File: src/rtl/bcd_display_scan.sv
// Two-digit multiplexed seven-segment driver.
// Holds a tens/units BCD pair captured on a load strobe and alternates them
// onto a shared segment bus, each digit lit for REFRESH_DIV cycles. Digits
// above 9 are flagged on err and shown as "E". An optional leading-zero
// blank suppresses a tens digit of 0 while keeping its time slot.
// Outputs are Moore: decoded only from the held digits and the scan state.
module bcd_display_scan #(
    parameter int REFRESH_DIV = 4,
    parameter bit BLANK_LEAD  = 1'b1
) (
    input  logic       clk,
    input  logic       reset,
    input  logic       load,
    input  logic [3:0] s1,
    input  logic [3:0] s0,
    output logic [6:0] seg,
    output logic [1:0] an,
    output logic       err,
    output logic [1:0] dbg_state
);

    localparam int CW = (REFRESH_DIV > 1) ? $clog2(REFRESH_DIV) : 1;
    localparam logic [CW-1:0] CNT_LAST = CW'(REFRESH_DIV - 1);
    localparam logic [6:0] SEG_E = 7'h79;

    typedef enum logic [1:0] {
        IDLE  = 2'd0,
        UNITS = 2'd1,
        TENS  = 2'd2
    } state_t;

    state_t        r_state;
    logic [3:0]    r_t;
    logic [3:0]    r_u;
    logic [CW-1:0] r_cnt;

    logic       w_err;
    logic       w_blank;
    logic [6:0] w_seg;
    logic [1:0] w_an;

    // Segment pattern {g,f,e,d,c,b,a} for a BCD digit; non-BCD codes map dark.
    function automatic logic [6:0] decode(input logic [3:0] d);
        case (d)
            4'd0:    decode = 7'h3F;
            4'd1:    decode = 7'h06;
            4'd2:    decode = 7'h5B;
            4'd3:    decode = 7'h4F;
            4'd4:    decode = 7'h66;
            4'd5:    decode = 7'h6D;
            4'd6:    decode = 7'h7D;
            4'd7:    decode = 7'h07;
            4'd8:    decode = 7'h7F;
            4'd9:    decode = 7'h6F;
            default: decode = 7'h00;
        endcase
    endfunction

    // Scan FSM: capture on load in any non-reset state; the refresh counter
    // and digit phase advance independently of load so reloads never shift
    // the scan timing. Only reset returns to IDLE.
    always_ff @(posedge clk) begin
        if (reset) begin
            r_state <= IDLE;
            r_t     <= 4'd0;
            r_u     <= 4'd0;
            r_cnt   <= '0;
        end else begin
            if (load) begin
                r_t <= s1;
                r_u <= s0;
            end
            case (r_state)
                IDLE: begin
                    r_cnt <= '0;
                    if (load) begin
                        r_state <= UNITS;
                    end
                end
                UNITS, TENS: begin
                    if (r_cnt == CNT_LAST) begin
                        r_cnt   <= '0;
                        r_state <= (r_state == UNITS) ? TENS : UNITS;
                    end else begin
                        r_cnt <= r_cnt + 1'b1;
                    end
                end
                default: begin
                    r_state <= IDLE;
                    r_cnt   <= '0;
                end
            endcase
        end
    end

    // Display decode from held state; error forces "E" and disables blanking.
    always_comb begin
        w_err   = (r_t > 4'd9) || (r_u > 4'd9);
        w_blank = BLANK_LEAD && (r_t == 4'd0) && !w_err;
        w_seg   = 7'h00;
        w_an    = 2'b00;
        case (r_state)
            UNITS: begin
                w_an  = 2'b01;
                w_seg = w_err ? SEG_E : decode(r_u);
            end
            TENS: begin
                if (!w_blank) begin
                    w_an  = 2'b10;
                    w_seg = w_err ? SEG_E : decode(r_t);
                end
            end
            default: begin
                w_an  = 2'b00;
                w_seg = 7'h00;
            end
        endcase
    end

    assign seg       = w_seg;
    assign an        = w_an;
    assign err       = w_err;
    assign dbg_state = r_state;

endmodule

File: config.mk
export PLATFORM = ihp-sg13g2
export DESIGN_NAME = bcd_display_scan
export DESIGN_NICKNAME = d
export VERILOG_FILES = /design/src/rtl/bcd_display_scan.sv
export SDC_FILE = /design/constraint.sdc
export NUM_CORES = 1
export LEC_CHECK = 0
export BUFFER_PORTS_ARGS = -buffer_cell sg13g2_buf_2
export CORE_UTILIZATION = 50
export CTS_BUF_LIST = sg13g2_buf_16
export CTS_CLUSTER_DIAMETER = 100
export DETAILED_ROUTE_END_ITERATION = 7
export PLACE_DENSITY = 0.85
export SYNTH_ARGS = -nofsm -noshare
export SYNTH_HDL_FRONTEND = slang
export SYNTH_SLANG_ARGS = --single-unit
File: constraint.sdc
create_clock -name clk -period 0.8 [get_ports clk]
set_input_delay 0.04 -clock clk [delete_from_list [all_inputs] [get_ports clk]]
set_output_delay 0.04 -clock clk [all_outputs]
set_load 0.02 [all_outputs]
== Word-level counts from Yosys, hierarchy flattened ==
Memories as Yosys holds them, arrays and structs flattened. A register that Yosys moved wholly into a read port is not among the register bits.
Cells that the tools add are included.
Storage, ports and cells
  output and inout port bits: 12
  register bits after elaboration: 12
  input port bits: 11
  ROM bits: 224
  logic and storage cells: 37
  memories kept: 2
Operators by class
  reduce and logical (&&, ||, !) cells: 8
  bitwise operators: 1
  muxes and demuxes: 14
  order comparisons: 2
  eq/ne operators: 5
  add/subtract/negate cells: 1
Memory list
  (no name shown): depth 16, bits a word 7, read ports 1, clocked after memory_dff 1, wr ports 0, RTL line 44  | case (d)
  (no name shown): depth 16, bits a word 7, read ports 1, clocked after memory_dff 1, wr ports 0, RTL line 44
Operators by type and width (count)
  $mux W7: 3
  $mux W4: 4
  $pmux W7 S2: 1
  $gt A4 B4 Y1 const B: 2
  $mux W2: 4
  $pmux W2 S2: 2
  $eq A2 B2 Y1 const B: 2
  $logic_not A4 Y1: 1
  $ne A2 B2 Y1 const B: 2
  $reduce_or A3 Y1: 1
  $add A2 B1 Y2 const B: 1
  $eq A2 B1 Y1 const B: 1
  $logic_not A2 Y1: 1
  $reduce_and A2 Y1: 1
  $reduce_or A2 Y1: 1
  $logic_and A1 B1 Y1: 1
  $logic_not A1 Y1: 1
  $logic_or A1 B1 Y1: 1
  $not A1 Y1: 1

== Depth between registers and ports, before layout ==
Gate-level depths: netlist (run 1).
  word-level depth: 6
  mapped depth: 6
  mapped depth without buffers: 5

== Least setup slack after synthesis (run 1) ==
No wires, ideal clock.
  path kind: register -> output
  start: register r_state[1] (netlist: dbg_state[1])
  end: output seg[1]
  arrival time: 827 ps
  path buffers: 0
  setup slack: -67 ps
  stages on the path, launching flop included: 5
  data required time: 760 ps
  cells stage by stage: dfrbpq_1 > nand2b_1 > a21oi_2 > a22oi_1 > nor2_1
Between the ends
  cells in the longest elaborated chain, start to end: 2
RTL lines
  start: declaration: RTL line 32  | state_t r_state;
  start signal: assignment: RTL line 83  | r_state <= (r_state == UNITS) ? TENS : UNITS;
  $eq A2 B2 Y1 or $eq A2 B1 Y1 (tied branches): RTL line 102  | case (r_state)
  $pmux W7 S2 (*): RTL line 102
  end: declaration: RTL line 16  | output logic [6:0] seg,
Every way passes the cells marked *; elsewhere a longest branch is shown, timed or not.

== Worst setup path after layout (run 1) ==
  start: register r_t[1]
  end: output seg[0]
Between the ends
  cells in the longest elaborated chain, start to end: 6
RTL lines
  start: declaration: RTL line 33  | logic [3:0] r_t;
  start signal: assignment: RTL line 65  | r_t <= 4'd0;
  start signal: assignment: RTL line 70  | r_t <= s1;
  $gt A4 B4 Y1: RTL line 98  | w_err = (r_t > 4'd9) || (r_u > 4'd9);
  $logic_or A1 B1 Y1: RTL line 98
  $logic_not A1 Y1: RTL line 99  | w_blank = BLANK_LEAD && (r_t == 4'd0) && !w_err;
  $logic_and A1 B1 Y1: RTL line 99
  $mux W7: RTL line 108  | if (!w_blank) begin
  $pmux W7 S2 (*): RTL line 102
Marks and branches as above.

==> metrics.cfg, run 1 <==
[outcome]
outcome = complete, but fails checks
violations = negative setup slack

[layout]
antenna_cells = 0
final_cells = 269
drive_above_1_share_pct = 29.7
final_core_util_pct = 79.3
fillers = 198
final_area_mm2 = 0.00386
layout.nets = 279
syn_to_final_growth_pct = 49.6

[clock_tree]
cts_tree = done
clk_latency_ps = 140
cts_max_path_buffers = 2
cts_buffers = 5
htreeDepth = 2
clockRootBuffer = buf_16
numClockSinks = 26
ctsHoldBuffers = 0
path_clk_slew_ps = 20

[power_and_ir_drop]
power_switching_uw = 650
total_power_mw = 3.65
p_comb_share_pct = 13.0
p_sw_share_pct = 17.8
ir_worst_vdd_mv = 4.56
power.density_mw_per_mm2 = 947
internal_power_mw = 3.00
p_leak_nw = 97.5
clockPowerShare_pct = 35.7
power_frac_seq_pct = 51.3

[timing]
grt_setup_unrepaired = true
drv_fanout = 0
period_share_pct = 132
tightest_slew_ps = 179
max_slew_margin_pct = 92.9
final_max_slew_viol_count = 0
holdWs_ps = 181
skew_ps = 2.98
worst_slack_ps = -259
hold_viol_final = 0
setup_viol = 25
finalCriticalPeriod_ps = 1060
fmax_mhz = 944

[critical_path]
worstPathCellList = buf_1, o21ai_1, nand2_2, buf_8, o21ai_1, nand2_2, buf_2
critPathRequiredTime_ps = 760
endpoint_kind = output port
cpMaxStageDelayCell = dfrbpq_2
worst_path_largest_cell_delay_ps = 180
r2r-start = r_t[1]$_SDFFE_PP0P_
crit_family = buffers and inverters
worstPathMaxFanout = 5
startpoint_type = flip-flop
worstPathArrival_ps = 1020
rr_worst_depth = 7
path_class = flip-flop to output port
rrSetupSlack_ps = -110
crit_buf_inv = 3

[die]
die_y_um = 107
rows = 18
core_mm2 = 0.00487
num_io_pins = 23
die_area_mm2 = 0.0114
fp.dieW_um = 107
initial_core_util_pct = 53.0
taps = 0

[flow_run]
max-cap-violations = 0

[drt]
vias_per_cell = 5.30
first_pass_iters = 4
drtAntennaViolNets = 0
dr.first_iter.drc_count = 77
drc = 0
via_count = 1426
wl_per_cell_um = 19.7
drt_wl_total_mm = 5.30

[hold_path]
min_path_type = input pin to flip-flop
hp-start = reset
whs_path_depth = 3
hold_end = dbg_state[1]$_SDFFE_PP0P_

[yosys]
ys_warn_count = 1
synth_cell_types = 31
yosys-top-cells-area = dfrbpq_1 (49%), o21ai_1 (9.5%), nand2_1 (5.6%)
syn_inst = 156
synth_top_cell_by_area = dfrbpq_1
synth_xor_area_share_pct = 1.13
syn_area_mm2 = 0.00258
synth_seq_cells = 26
synth_common_cells = o21ai_1 (27), dfrbpq_1 (26), nand2_1 (20), nor2_1 (11)
synth_ff_type = dfrbpq_1
yosys.area_share.simple_pct = 21.2
synth.mux.area_fraction_pct = 4.22
synth_comb_area_leader = simple AND/OR/NAND/NOR gates
synth_compound_area_share_pct = 17.2
synth.avg_cell_area_um2 = 16.5
yosysMostFrequentCell = o21ai_1
yosysTopAreaCellShare_pct = 49.4
ys_seq_area_share_pct = 49.4

[global_routing]
grtUsageTotal_pct = 6.63
grt_start_max_net_pins = 9
first_global_vias = 1393
antenna_found_initial = 0
grt-ovfl-total = 0
grt_pass1_wl_mm = 8.13

[place]
port_buffers = 22
gp_congestion = 0.492
dp_cells = 249
placed_cell_area_mm2 = 0.00331
dpl.hpwl_mm = 3.81

[worst max path at each step]
stage	start	to	depth (start not counted)	slack, ps
global placement	load	flip-flop	7	-90
detailed placement	load	flip-flop	7	-150
floorplan	r_t[3]$_SDFFE_PP0P_	seg[1]	4	0.5
global route	r_t[1]$_SDFFE_PP0P_	seg[6]	7	-350
finish	r_t[1]$_SDFFE_PP0P_	seg[0]	7	-260
CTS	r_u[1]$_SDFFE_PP0P_	seg[4]	7	-250
[placed cells by master (no fill, tap or decap), drive strengths merged]
cell and count:
nand3b 2, or3 1, inv 12, nand3 3
nor2 11, tiehi 26, nor2b 4, nand2 22
a21oi 6, a21o 3, mux2 6, o21ai 27
nand2b 5, nand4 2, nor4 1, and2 4
and4 3, a22oi 6, and3 1, buf 91
nor3 3, xor2 1, dfrbpq 26, xnor2 1
a221oi 2
[layout make-up]
class,count,area (um^2),share of cell area (%)
Inverter,9,61.7,1.60
Timing Repair Buffer,86,871,22.6
Sequential cell,26,1280,33.3
Clock inverter,3,16.3,0.423
Clock buffer,5,227,5.88
Multi-Input combinational cell,114,1210,31.3
Tie cell,26,189,4.89
[logic make-up (layout without fill, tap and decap cells)]
family / after synthesis / in the layout
flops: 26 / 26
mux: 6 / 6
xor+xnor: 2 / 2
simple gates: 62 / 62
compound gates: 44 / 44
buf+inv: 15 / 103
other cells: 1 / 26
[power by group through the flow]
stage | logic, mW | registers [mW] | clock network, mW
final | 0.475 | 1.87 | 1.30
after CTS | 0.413 | 1.87 | 1.32
after global routing | 0.517 | 1.88 | 1.37
after floorplan | 0.239 | 1.87 | 0
after global placement | 0.372 | 1.88 | 0
after detailed placement | 0.382 | 1.88 | 0
[layer usage]
layer,up-vias,track usage (%),routed length [um]
Metal1,764,-,-
Metal2,616,16.9,2850
Metal3,46,10.4,2270
Metal4,0,0,172
Metal5,-,0,0
[stage by stage]
stage                     setup TNS [ps]  setup WS, ps
final                              -2960          -259
after global routing               -4630          -348
after CTS                          -2920          -250
after detailed placement           -1780          -154
after global placement             -1020         -92.9
after floorplan                        0         0.536
[timing repair]
item,CTS,global route
setup buffers,9,8
gates resized for setup,19,20
pin swaps,22,22
endpoints found under the setup margin,25,29
[worst reg2reg max path, stage delays in order, from the launching register on]
cell      delay, ps
dfrbpq_2        190
buf_1            80
mux2_1          120
nand2_2         100
buf_1            90
buf_1            60
o21ai_1          90
o21ai_1          50
Power figures use the tool's default switching activity.
==> inputs of run 2 (changes only) <==
- PLACE_DENSITY: 0.85 -> 0.82
- clock period: 0.8 -> 1.24 ns (I/O delays scaled with it)
==> run 2 against run 1 <==
Compared with the run above: the flow now finishes without violations; critical path depth decreased by 2; total power decreased by 39%; flip-flop and latch count unchanged; non-clock buffer count decreased by 57; wire length decreased by 14%; design area decreased by 19%; sequential share of layout area increased by 7.3 points; hold slack got worse by 69 ps; critical endpoint is now seg[2]; largest power group unchanged; clock-buffer cell count unchanged; die area unchanged; cell count decreased by 22%.
==> metrics.cfg, run 2 (synthesis gave the netlist of run 1 again) <==
[outcome]
outcome = complete, no violations

[die]
die_y_um = 107
core_mm2 = 0.00487
fp.dieW_um = 107
die_area_mm2 = 0.0114
initial_core_util_pct = 53.0
rows = 18
taps = 0
num_io_pins = 23

[critical_path]
endpoint_kind = output port
startpoint = r_t[3]$_SDFFE_PP0P_
rrSetupSlack_ps = 310
critPathRequiredTime_ps = 1180
worstPathMaxFanout = 8
critPathCapture = seg[2]
rr_worst_depth = 4
path_class = flip-flop to output port
startpoint_type = flip-flop
r2r-start = r_t[3]$_SDFFE_PP0P_
worstPathArrival_ps = 1090

[place]
dpl.hpwl_mm = 3.55
placed_cell_area_mm2 = 0.00289
dp_cells = 203
gp_congestion = 0.502
port_buffers = 22

[clock_tree]
cts_max_path_buffers = 2
cts_tree = done
clk_latency_ps = 130
path_clk_slew_ps = 20
clockRootBuffer = buf_16
numClockSinks = 26
cts_buffers = 5
htreeDepth = 2
ctsHoldBuffers = 0

[timing]
setup_viol = 0
hold_viol_final = 0
period_share_pct = 92.6
final_max_slew_viol_count = 0
fmax_mhz = 870
max_slew_margin_pct = 90.2
tightest_slew_ps = 245
setup_tns_ps = 0
grt_setup_unrepaired = false
skew_ps = 1.21
finalCriticalPeriod_ps = 1150
drv_fanout = 0

[drt]
drt_wl_total_mm = 4.55
first_pass_iters = 4
dr.first_iter.drc_count = 125
via_count = 1232
drc = 0
wl_per_cell_um = 21.6
drtAntennaViolNets = 0
vias_per_cell = 5.84

[layout]
layout.nets = 222
antenna_cells = 0
syn_to_final_growth_pct = 21.7
layout_common_cells = o21ai_1 (27), dfrbpq_1 (26), tiehi (26)
final_cells = 211
drive_above_1_share_pct = 17.1
final_area_mm2 = 0.00314
layout_commonest_cell = o21ai_1
final_core_util_pct = 64.5

[hold_path]
whs_path_depth = 2
min_path_type = input pin to flip-flop

[global_routing]
grt_start_max_net_pins = 9
first_global_vias = 1232
grt_pass1_wl_mm = 7.21
antenna_found_initial = 0
grtUsageTotal_pct = 5.88
grt-ovfl-total = 0

[power_and_ir_drop]
total_power_mw = 2.24
ir_worst_vdd_mv = 2.87
power.density_mw_per_mm2 = 715
p_leak_nw = 126

[flow_run]
max-cap-violations = 0

run 2: repair_timing:
action	CTS	global route
setup buffers	0	1
resized for setup	1	0
endpoints found under the setup margin	1	3
endpoints found under the hold margin	0	0
pin swaps	0	1
run 2: power by group:
| part | internal [mW] | switching [mW] |
|---|---|---|
| clock | 0.592 | 0.242 |
| combinational | 0.0799 | 0.123 |
| sequential | 1.19 | 0.0208 |
| total | 1.86 | 0.386 |
run 2: worst min-delay path by stage:
stage,from,end,slack [ps]
floorplan,reset,dbg_state[1]$_SDFFE_PP0P_,120
global placement,reset,dbg_state[1]$_SDFFE_PP0P_,250
detailed placement,reset,dbg_state[1]$_SDFFE_PP0P_,250
CTS,reset,dbg_state[1]$_SDFFE_PP0P_,100
global route,reset,dbg_state[1]$_SDFFE_PP0P_,120
finish,reset,dbg_state[1]$_SDFFE_PP0P_,110
run 2: worst max-delay path: stages, from the launching register on:
cell      delay, ps
dfrbpq_1        210
nor4_1          260
a21oi_2         200
a22oi_1         130
nor2_1           50
buf_2           100
run 2: area by class of cell:
type                            instances  area (um^2)
Clock buffer                            5          227
Clock inverter                          2         10.9
Tie cell                               26          189
Timing Repair Buffer                   29          252
Multi-Input combinational cell        114         1130
Inverter                                9         54.4
Fill cell                             253         1730
Sequential cell                        26         1270
run 2: stage by stage:
step           worst slack (ps)  hold slack, ps
2_1_floorplan               351             118
3_3_place_gp                214             249
3_5_place_dp                144             251
4_1_cts                    46.6             103
5_1_grt                    11.1             120
6_report                   91.2             111
run 2: metal layers:
metal	GRT usage, %	wire [um]	vias up
Metal4	0	118	0
Metal1	-	-	644
Metal5	0	0	-
Metal3	9.09	2030	31
Metal2	15.2	2410	557
==> inputs of run 3 (changes only) <==
- CTS_CLUSTER_SIZE: unset -> 8
- clock period: 1.24 -> 1.5 ns (I/O delays scaled with it)
==> run 3 against run 2 <==
Compared with the run above: clock skew barely moved; clock power fell by 18%; critical path type unchanged; largest power group unchanged; wire length fell by 6.0%; highest routed layer unchanged.
==> metrics.cfg, run 3 (synthesis gave the netlist of run 1 again) <==
[timing]
final_max_slew_viol_count = 0
worst_slack_ps = 281
finalCriticalPeriod_ps = 1220
tightest_slew_ps = 227
skew_ps = 1.57
fmax_mhz = 820
hold_viol_final = 0
setup_viol = 0
setup_tns_ps = 0
max_slew_margin_pct = 90.9
period_share_pct = 81.3
drv_fanout = 0
grt_setup_unrepaired = false

[drt]
first_pass_iters = 4
drc = 0
drtAntennaViolNets = 0
dr.first_iter.drc_count = 54
drt_wl_total_mm = 4.28
vias_per_cell = 5.78
via_count = 1209
wl_per_cell_um = 20.5

[die]
die_area_mm2 = 0.0114
die_y_um = 107
core_mm2 = 0.00487
num_io_pins = 23
initial_core_util_pct = 53.0
fp.dieW_um = 107
rows = 18
taps = 0

[global_routing]
grt_start_max_net_pins = 9
grt_pass1_wl_mm = 6.94
first_global_vias = 1201
grt-ovfl-total = 0
antenna_found_initial = 0
grtUsageTotal_pct = 5.71

[clock_tree]
path_clk_slew_ps = 20
cts_resized = 0
clk_latency_ps = 140
htreeDepth = 2
cts_max_path_buffers = 2
cts_tree = done
clockRootBuffer = buf_16
ctsHoldBuffers = 0
cts_setup_buffers = 0
cts_buffers = 5
numClockSinks = 26

[critical_path]
cpMaxStageDelayCell = dfrbpq_1
worst_path_largest_cell_delay_ps = 190
path_class = flip-flop to output port
worstPathCellList = o21ai_1, nand2_1, buf_1, o21ai_1, nand2_1, buf_2
startpoint_type = flip-flop
worstPathArrival_ps = 1140
worstPathMaxFanout = 8
endpoint_kind = output port
critPathRequiredTime_ps = 1420

[place]
gp_congestion = 0.490
pre_cts_slack_ps = 306
port_buffers = 22
placed_cell_area_mm2 = 0.00288
dpl.hpwl_mm = 3.35

[layout]
layout_commonest_cell = o21ai_1
syn_to_final_growth_pct = 20.9
layout_common_cells = o21ai_1 (27), dfrbpq_1 (26), tiehi (26)
antenna_cells = 0
drive_above_1_share_pct = 16.3
layout.nets = 220
fillers = 260
final_core_util_pct = 64.1
final_area_mm2 = 0.00312

[outcome]
outcome = complete, no violations

[power_and_ir_drop]
p_leak_nw = 126
ir_worst_vdd_mv = 3.74
power.density_mw_per_mm2 = 591
total_power_mw = 1.84

[hold_path]
min_path_type = input pin to flip-flop

[flow_run]
max-cap-violations = 0

-- run 3: cell types whose count changed in the layout (fill, tap and decap cells not counted) --
cell,before,now
nand2_2,3,2
buf_2,23,22
nand2_1,19,20
buf_1,6,5
-- run 3: layout make-up --
| cell class | count | area (um^2) | share of cell area, % |
|---|---|---|---|
| Timing Repair Buffer | 27 | 236 | 7.57 |
| Clock inverter | 2 | 10.9 | 0.349 |
| Sequential cell | 26 | 1270 | 40.9 |
| Tie cell | 26 | 189 | 6.05 |
| Inverter | 9 | 54.4 | 1.75 |
| Clock buffer | 5 | 227 | 7.28 |
| Multi-Input combinational cell | 114 | 1130 | 36.1 |
-- run 3: per-layer routing --
layer	part of all wire (%)	track usage [%]	wire (um)
Metal5	0	0	0
Metal3	45	9.25	1940
Metal4	2.4	0	101
Metal2	52	14.2	2240
-- run 3: worst paths after layout --
check	end	cells after the start	slack (ps)	from
worst min register to register	r_cnt[0]$_SDFF_PP0_	1	290	r_cnt[0]$_SDFF_PP0_
worst max-delay path	seg[0]	6	280	r_u[2]$_SDFFE_PP0P_
worst min-delay path	dbg_state[1]$_SDFFE_PP0P_	2	140	reset
worst max register to register	flip-flop	5	480	r_t[3]$_SDFFE_PP0P_
-- run 3: where the power goes --
part	total, mW	switching, mW	internal (mW)
sequential	0.997	0.0168	0.980
combinational	0.164	0.0985	0.0649
clock	0.683	0.193	0.489
total	1.84	0.309	1.53
-- run 3: stage by stage --
| step | std cells | hold slack (ps) |
|---|---|---|
| global placement | 202 | 265 |
| CTS | 209 | 135 |
| detailed placement | 202 | 273 |
| finish | 209 | 138 |
| global route | 209 | 147 |
| floorplan | 181 | 131 |
-- run 3: critical path: cells and delay by family, from the launching register on --
| family | cells | cell delay, ps |
|---|---|---|
| buffers and inverters | 2 | 290 |
| flip-flops | 1 | 190 |
| AO/OA/AOI/OAI | 2 | 260 |
| AND/OR/NAND/NOR | 2 | 260 |
